===== config.mk =====
export PLATFORM = asap7
export DESIGN_NAME = imem_boot_loader_flat
export DESIGN_NICKNAME = d
export VERILOG_FILES = /design/src/rtl/imem_boot_loader_if.sv /design/src/rtl/imem_boot_loader.sv /design/src/flat_wrapper.sv
export SDC_FILE = /design/constraint.sdc
export NUM_CORES = 1
export LEC_CHECK = 0
export ABC_AREA = 1
export BUFFER_PORTS_ARGS = -buffer_cell BUFx3_ASAP7_75t_R
export CAP_MARGIN = 20
export CORE_ASPECT_RATIO = 1.25
export CORE_MARGIN = 1.2
export CORE_UTILIZATION = 27
export CORNER = BC
export DETAILED_ROUTE_END_ITERATION = 12
export HOLD_SLACK_MARGIN = 6.0
export SLEW_MARGIN = 20
export SYNTH_ARGS = -nofsm -noshare
export SYNTH_HDL_FRONTEND = slang
export SYNTH_SLANG_ARGS = --single-unit

===== constraint.sdc =====
# times in ps, capacitances in fF
create_clock -name clk -period 510 [get_ports clk]
set_clock_uncertainty 10 [all_clocks]
set_input_delay 153 -clock clk [delete_from_list [all_inputs] [get_ports clk]]
set_output_delay 153 -clock clk [all_outputs]
set_load 5 [all_outputs]

===== src/rtl/imem_boot_loader_if.sv =====
// Byte-stream and imem write-port bundle for the instruction memory boot loader.
// slave = loader side (consumes the stream, drives the memory write port);
// master = host/memory side.
interface imem_boot_loader_if #(
   parameter int ADDR_W = 7
);
   logic              in_valid;
   logic              in_ready;
   logic [7:0]        in_byte;
   logic              mem_we;
   logic [ADDR_W-1:0] mem_addr;
   logic [7:0]        mem_wdata;

   modport master (
      output in_valid, in_byte,
      input  in_ready, mem_we, mem_addr, mem_wdata
   );

   modport slave (
      input  in_valid, in_byte,
      output in_ready, mem_we, mem_addr, mem_wdata
   );
endinterface


===== src/rtl/imem_boot_loader.sv =====
// Instruction memory boot loader: parses a LEN(16-bit word count) header from a
// byte stream, writes LEN*4 bytes little-endian from BASE_ADDR upward, checks an
// XOR checksum of the data bytes and keeps the core stalled until a clean load.
module imem_boot_loader #(
   parameter int MEM_BYTES = 128,
   parameter int BASE_ADDR = 0,
   parameter int ADDR_W    = $clog2(MEM_BYTES)
) (
   input  logic                 clk,
   input  logic                 rst_n,
   input  logic                 start,
   imem_boot_loader_if.slave    bus,
   output logic                 cpu_stall,
   output logic                 load_done,
   output logic                 load_err,
   output logic [ADDR_W:0]      bytes_loaded
);

   typedef enum logic [2:0] {
      S_LEN_LO,
      S_LEN_HI,
      S_DATA,
      S_CHECK,
      S_DONE,
      S_ERROR
   } state_t;

   localparam logic [17:0] LIMIT = 18'(MEM_BYTES - BASE_ADDR);

   state_t      state, state_next;
   logic [7:0]  len_lo;
   logic [17:0] need;
   logic [17:0] hdr_need;
   logic [7:0]  csum;
   logic        ready;
   logic        accept;
   logic        last_data;

   // Header word count scaled to bytes; 18 bits so LEN*4 never truncates.
   assign hdr_need  = {bus.in_byte, len_lo, 2'b00};
   assign accept    = bus.in_valid & ready;
   assign last_data = ((18'(bytes_loaded) + 18'd1) == need);
   assign bus.in_ready = ready;

   // Stream ready is a pure function of state.
   always_comb begin
      ready = 1'b0;
      case (state)
         S_LEN_LO, S_LEN_HI, S_DATA, S_CHECK: ready = 1'b1;
         default:                             ready = 1'b0;
      endcase
   end

   // State register.
   always_ff @(posedge clk or negedge rst_n) begin
      if (!rst_n) state <= S_LEN_LO;
      else        state <= state_next;
   end

   // Next-state decode.
   always_comb begin
      state_next = state;
      case (state)
         S_LEN_LO: if (accept) state_next = S_LEN_HI;
         S_LEN_HI: begin
            if (accept) begin
               if (hdr_need > LIMIT)       state_next = S_ERROR;
               else if (hdr_need == '0)    state_next = S_CHECK;
               else                        state_next = S_DATA;
            end
         end
         S_DATA:   if (accept && last_data) state_next = S_CHECK;
         S_CHECK: begin
            if (accept) state_next = (bus.in_byte == csum) ? S_DONE : S_ERROR;
         end
         S_DONE, S_ERROR: if (start) state_next = S_LEN_LO;
         default:  state_next = S_LEN_LO;
      endcase
   end

   // Datapath, registered write port and status flags (status follows state_next
   // so the flags change on the same edge as the state).
   always_ff @(posedge clk or negedge rst_n) begin
      if (!rst_n) begin
         len_lo        <= '0;
         need          <= '0;
         csum          <= '0;
         bytes_loaded  <= '0;
         bus.mem_we    <= 1'b0;
         bus.mem_addr  <= '0;
         bus.mem_wdata <= '0;
         cpu_stall     <= 1'b1;
         load_done     <= 1'b0;
         load_err      <= 1'b0;
      end else begin
         bus.mem_we <= 1'b0;
         cpu_stall  <= (state_next != S_DONE);
         load_done  <= (state_next == S_DONE);
         load_err   <= (state_next == S_ERROR);
         case (state)
            S_LEN_LO: begin
               csum         <= '0;
               bytes_loaded <= '0;
               if (accept) len_lo <= bus.in_byte;
            end
            S_LEN_HI: begin
               if (accept) need <= hdr_need;
            end
            S_DATA: begin
               if (accept) begin
                  csum          <= csum ^ bus.in_byte;
                  bytes_loaded  <= bytes_loaded + 1'b1;
                  bus.mem_we    <= 1'b1;
                  bus.mem_addr  <= ADDR_W'(BASE_ADDR) + bytes_loaded[ADDR_W-1:0];
                  bus.mem_wdata <= bus.in_byte;
               end
            end
            S_DONE, S_ERROR: begin
               // Clear on re-arm so the counters already read zero in LEN_LO.
               if (start) begin
                  csum         <= '0;
                  bytes_loaded <= '0;
               end
            end
            default: ;
         endcase
      end
   end

endmodule


===== src/flat_wrapper.sv =====
// flat-port wrapper written by rule: the top's interface ports become plain ports
module imem_boot_loader_flat 
#(
   parameter int MEM_BYTES = 128,
   parameter int BASE_ADDR = 0,
   parameter int ADDR_W    = $clog2(MEM_BYTES)
)
  (clk, rst_n, start, cpu_stall, load_done, load_err, bytes_loaded, bus_in_valid, bus_in_byte, bus_in_ready, bus_mem_we, bus_mem_addr, bus_mem_wdata);
  imem_boot_loader_if #(.ADDR_W(ADDR_W)) bus_i ();
  input  logic clk;
  input  logic rst_n;
  input  logic start;
  output logic cpu_stall;
  output logic load_done;
  output logic load_err;
  output logic [ADDR_W:0] bytes_loaded;
  input wire logic [$bits(bus_i.in_valid)-1:0] bus_in_valid;
  input wire logic [$bits(bus_i.in_byte)-1:0] bus_in_byte;
  output wire logic [$bits(bus_i.in_ready)-1:0] bus_in_ready;
  output wire logic [$bits(bus_i.mem_we)-1:0] bus_mem_we;
  output wire logic [$bits(bus_i.mem_addr)-1:0] bus_mem_addr;
  output wire logic [$bits(bus_i.mem_wdata)-1:0] bus_mem_wdata;
  assign bus_i.in_valid = bus_in_valid;
  assign bus_i.in_byte = bus_in_byte;
  assign bus_in_ready = bus_i.in_ready;
  assign bus_mem_we = bus_i.mem_we;
  assign bus_mem_addr = bus_i.mem_addr;
  assign bus_mem_wdata = bus_i.mem_wdata;
  imem_boot_loader #(.MEM_BYTES(MEM_BYTES), .BASE_ADDR(BASE_ADDR), .ADDR_W(ADDR_W)) u_core (.clk(clk), .rst_n(rst_n), .start(start), .bus(bus_i), .cpu_stall(cpu_stall), .load_done(load_done), .load_err(load_err), .bytes_loaded(bytes_loaded));
endmodule

# Word level (Yosys, flattened, before mapping)
# Index checks and enable logic that the tools add are counted.
[word_totals]
register_bits = 62
in_bits = 12
out_inout_bits = 28
wordCells = 55
[classes]
addsub = 2
magnitude_cmp = 1
eq_ne = 12
muxes = 17
bitwise = 2
n_reduce_logical = 10
[op_table]
columns = ["operator", "count"]
rows = [
  ["8-bit case mux with 3 select lines", 2],
  ["8-bit 2-to-1 mux", 3],
  ["18-bit == test", 1],
  ["18-bit by 8-bit > comparator with 1-bit output, second input constant", 1],
  ["18-bit logical NOT", 1],
  ["3-bit 2-to-1 mux", 6],
  ["3-bit case mux with 5 select lines", 1],
  ["3-bit == test, second input constant", 4],
  ["8-bit by 1-bit adder with 9-bit output, second input constant", 1],
  ["8-bit by 1-bit adder with 8-bit output, second input constant", 1],
  ["8-bit == test", 1],
  ["8-bit bitwise XOR", 1],
  ["3-bit by 2-bit == test with 1-bit output, second input constant", 2],
  ["2-bit AND reduction", 3],
  ["1-bit 2-to-1 mux", 5],
  ["4-bit OR reduction", 1],
  ["3-bit by 1-bit == test with 1-bit output, second input constant", 1],
  ["3-bit logical NOT", 1],
  ["3-bit inequality test, second input constant", 1],
  ["3-bit AND reduction", 1],
  ["3-bit nonzero test", 1],
  ["2-bit by 1-bit inequality test with 1-bit output, second input constant", 1],
  ["2-bit inequality test, second input constant", 1],
  ["2-bit OR reduction", 1],
  ["other kinds (2)", 2],
]

# Longest topological paths before layout
[logic_depth]
word_depth = 8
ltp_mapped = 11

# Worst setup path before layout
# Ideal clock, no wire load.
[synth_timing]
path_type = "input-to-reg"
from = "in bus_in_valid"
to = "reg u_core.state[0]"
setup_time_ps = 16.3
t_arrival_ps = 265.4
t_required_ps = 483.7
setup_slack_ps = 218.3
cell_stages = 8
cell_sequence = "AND2x4 INVx1 OR3x1 BUFx6f OA21x2 NAND3x1 INVx1 OAI21x1"
[synth_via]
elab_chain_cells = 4
[synth_rtl]
columns = ["element", "line", "rtl"]
rows = [
  ["start, declared", "flat_wrapper.sv:17", "input wire logic [$bits(bus_i.in_valid)-1:0] bus_in_valid;"],
  ["1-bit AND (*)", "imem_boot_loader.sv:41", "assign accept = bus.in_valid & ready;"],
  ["1-bit logical AND", "imem_boot_loader.sv:72", "S_DATA: if (accept && last_data) state_next = S_CHECK;"],
  ["3-bit 2-to-1 mux", "imem_boot_loader.sv:72", ""],
  ["3-bit case mux with 5 select lines (*)", "imem_boot_loader.sv:63", "case (state)"],
  ["named net u_core.state_next[0]", "imem_boot_loader.sv:30", "state_t state, state_next;"],
  ["end signal, assigned", "imem_boot_loader.sv:57", "else state <= state_next;"],
  ["end, declared", "imem_boot_loader.sv:30", ""],
]
# Mark *: on every way through the listed nets, which the timed path passes. The rest lies on a longest branch.
# A chain may end at the register's enable or synchronous reset.

# Worst setup path in the final report
[layout_timing]
from = "reg u_core.bytes_loaded[6]"
to = "out bytes_loaded[6]"
[layout_rtl]
columns = ["element", "line", "rtl"]
rows = [
  ["start, declared", "imem_boot_loader.sv:16", "output logic [ADDR_W:0] bytes_loaded"],
  ["start signal, assigned", "imem_boot_loader.sv:112", "bytes_loaded <= bytes_loaded + 1'b1;"],
  ["end, declared", "flat_wrapper.sv:16", "output logic [ADDR_W:0] bytes_loaded;"],
]
# No word-level cell between the ends.

==> impl_metrics.env <==
export IMPL_outcome="finished clean"
export IMPL_die_area_um2=255
export IMPL_critPathMaxStageDelay_ps=62
export IMPL_worst_setup_path_start_kind="flip-flop"
export IMPL_drive_gt1_share_pct=21.3
export IMPL_yosysWarnings=1
export IMPL_yosys_area_top_type="DFFASRHQNx1"
export IMPL_finalSetupViolCount=0
export IMPL_period_share_pct=65.1
export IMPL_cts_made_buffers=9
export IMPL_fin_util_pct=33.4
export IMPL_synthArstFlopShare_pct=100
export IMPL_wl_um=933
export IMPL_p_per_area_mw_per_mm2=12000
export IMPL_stdcell_count=561
export IMPL_cp_slowest_cell="DFFASRHQNx1"
export IMPL_cts_root_buf="BUFx4"
export IMPL_portBuffers=39
export IMPL_fmax_ghz=3.01
export IMPL_whs_ps=29.6
export IMPL_drc=0
export IMPL_die_height_um=17.5
export IMPL_hold_violations=0
export IMPL_post_cts_setup_buffers=0
export IMPL_dp_cells=546
export IMPL_cts_tree="done"
export IMPL_clk_latency_ps=46
export IMPL_viasPerCell=5.62
export IMPL_combinationalPowerShare_pct=41.3
export IMPL_fp_dieW_um=14.5
export IMPL_grt_pass1_wl_um=1520
export IMPL_gp_congestion=0.584
export IMPL_ios=40
export IMPL_path_buf_inv=2
export IMPL_htreeDepth=3
export IMPL_ys_flop_type="DFFASRHQNx1"
export IMPL_p_int_uw=429
export IMPL_drv_cap=0
export IMPL_yosysMostFrequentCell="DFFASRHQNx1"
export IMPL_path_clk_slew_ps=16
export IMPL_power_switching_uw=286
export IMPL_synth_cells=345
export IMPL_yosysTopAreaCellShare_pct=47.5
export IMPL_hold_buffers=0
export IMPL_crit_fanout=5
export IMPL_crit_chain="INVx1 > BUFx3"
export IMPL_sequentialPowerShare_pct=39.8
export IMPL_areaGrowthSynthToFinish_pct=20.6
export IMPL_first_pass_iters=4
export IMPL_peakVddDrop_v=0.00197
export IMPL_crit_family="flip-flops"
export IMPL_p_clk_share_pct=19.0
export IMPL_period_needed_ps=332
export IMPL_cts_resized_gates=0
export IMPL_worst_endpoint_arrival_ps=169
export IMPL_synth_yosys_seq_area_share_pct=47.5
export IMPL_synth_seq_cells=62
export IMPL_p_total_uw=715
export IMPL_clk_path_buf_depth=2
export IMPL_num_vias=3153
export IMPL_grtUsageTotal_pct=4.75
export IMPL_worst_pin_slew_ps=147
export IMPL_report_final_slew_viol_count=0
export IMPL_fillCellCount=831
export IMPL_hold_path_class="flip-flop to flip-flop"
export IMPL_avgSynthCellArea_um2=0.144
export IMPL_grt_max_degree=63
export IMPL_power_static_leakage_uw=0.0270
export IMPL_diodes=0
export IMPL_wl_per_cell_um=1.66
export IMPL_crit_type="flip-flop to output pin"
export IMPL_clkSinkCount=62
export IMPL_synth_area_leaders="DFFASRHQNx1, NOR2x1, AO21x1"
export IMPL_hpwlAfterDp_um=688
export IMPL_core_um2=179
export IMPL_num_rows=55
export IMPL_sw_frac_of_total_pct=39.9
export IMPL_start_util_pct=27.7
export IMPL_syn_area_um2=49.5
export IMPL_finalSetupTns_ps=0
export IMPL_critPathRequiredTime_ps=347
export IMPL_ant_nets=0
export IMPL_layout_nets=459
export IMPL_overflow=0
export IMPL_slew_headroom_pct=54.0
export IMPL_synth_commonest_cells="DFFASRHQNx1, INVx1, NOR2x1, AO21x1, NAND2x1"
export IMPL_ys_types=30
export IMPL_grt_setup_unrepaired="no"
export IMPL_grt_pass1_vias=3057
export IMPL_crit_path_end_kind="output pin"
export IMPL_dr_first_iter_drc_count=64
## per-layer routing
metal  global-route usage (%)  routed length (um)  up-vias
M2                       9.56                 356     1777
M4                       1.38                  51       43
M5                       2.02                  37        0
M7                          0                   0        -
M1                          -                   -     1221
M6                          0                   0        0
M3                       10.2                 487      112
## state kept, by name (all words and copies together) (netlist names)
name and count:
u_core.cpu_stall 1, u_core.len_lo 8, u_core.load_done 1, u_core.load_err 1, u_core.bus.mem_wdata 8, u_core.bus.mem_we 1, u_core.bytes_loaded 8, u_core.bus.mem_addr 7
u_core.need 16, u_core.state 3, u_core.csum 8
## power groups by stage
stage | Combinational [uW] | Clock [uW] | Sequential, uW
3_5_place_dp | 296 | 0 | 288
4_1_cts | 297 | 139 | 285
6_report | 295 | 136 | 284
2_1_floorplan | 249 | 0 | 283
3_3_place_gp | 293 | 0 | 288
5_1_grt | 310 | 144 | 288
## layout make-up
class	count	area, um^2	area share, %
repair buffers	41	3.59	6.01
multi-input cells	207	22.2	37.3
inverters	64	2.84	4.76
clock buffers	12	1.40	2.34
clock inverters	3	0.219	0.366
well taps	110	3.21	5.37
flip-flops and latches	62	23.5	39.4
tie cells	62	2.71	4.54
## layout by cell type (no fill, tap or decap)
master       instances
AO32x1               4
AO21x1              34
OAI22x1              1
BUFx2                1
NOR2x2               6
INVx3                3
OR4x1                2
AND3x1               5
NOR3x1               3
BUFx4                9
XOR2x2               2
BUFx8                1
NAND3x1              6
XNOR2x1              1
NAND3x2              1
NAND2x2              3
NAND2x1             32
NOR2x1              42
INVx1               61
AND2x4               1
DFFASRHQNx1         62
AOI21x1              8
OA21x2               9
BUFx3               41
OR3x1                3
NOR3x2               1
OAI21x1             17
TIEHIx1             62
AND2x2               6
AO22x1              10
BUFx12               1
XNOR2x2              8
INVx2                3
XOR2x1               2
## cells by family (layout without fill, tap and decap cells)
| group | after synthesis | in the layout | synth area share [%] |
|---|---|---|---|
| other cells | 1 | 62 | 0.0883 |
| buf+inv | 75 | 120 | 7.51 |
| simple gates | 111 | 111 | 23.0 |
| compound gates | 83 | 83 | 17.6 |
| xor+xnor | 13 | 13 | 4.30 |
| flops | 62 | 62 | 47.5 |
## worst register-to-register path: cells and delay by family (launching register included)
kind | cells | stage delay [ps]
simple gates | 3 | 98
flops | 1 | 61
buf+inv | 2 | 23
compound gates | 2 | 42
## through the flow
stage / worst slack [ps] / area [um^2]
after floorplan: 218 / 52.2
after global placement: 164 / 58.1
after detailed placement: 162 / 58.1
after CTS: 175 / 59.7
after global routing: 170 / 59.7
final: 178 / 59.7
## worst paths after layout
kind                            depth (start not counted)  slack [ps]              startpoint                endpoint
worst min register to register                          1          30  u_core.bus.mem_addr[0]  u_core.bus.mem_addr[0]
worst max-delay path                                    2         178  u_core.bytes_loaded[6]         bytes_loaded[6]
worst max register to register                          7         262         u_core.state[2]         u_core.state[0]
max in group asynchronous                               1         306                   rst_n        u_core.cpu_stall
worst min-delay path                                    1          30  u_core.bus.mem_addr[0]  u_core.bus.mem_addr[0]
min in group asynchronous                               1         118                   rst_n          u_core.csum[2]
(Power assumes the default switching activity.)
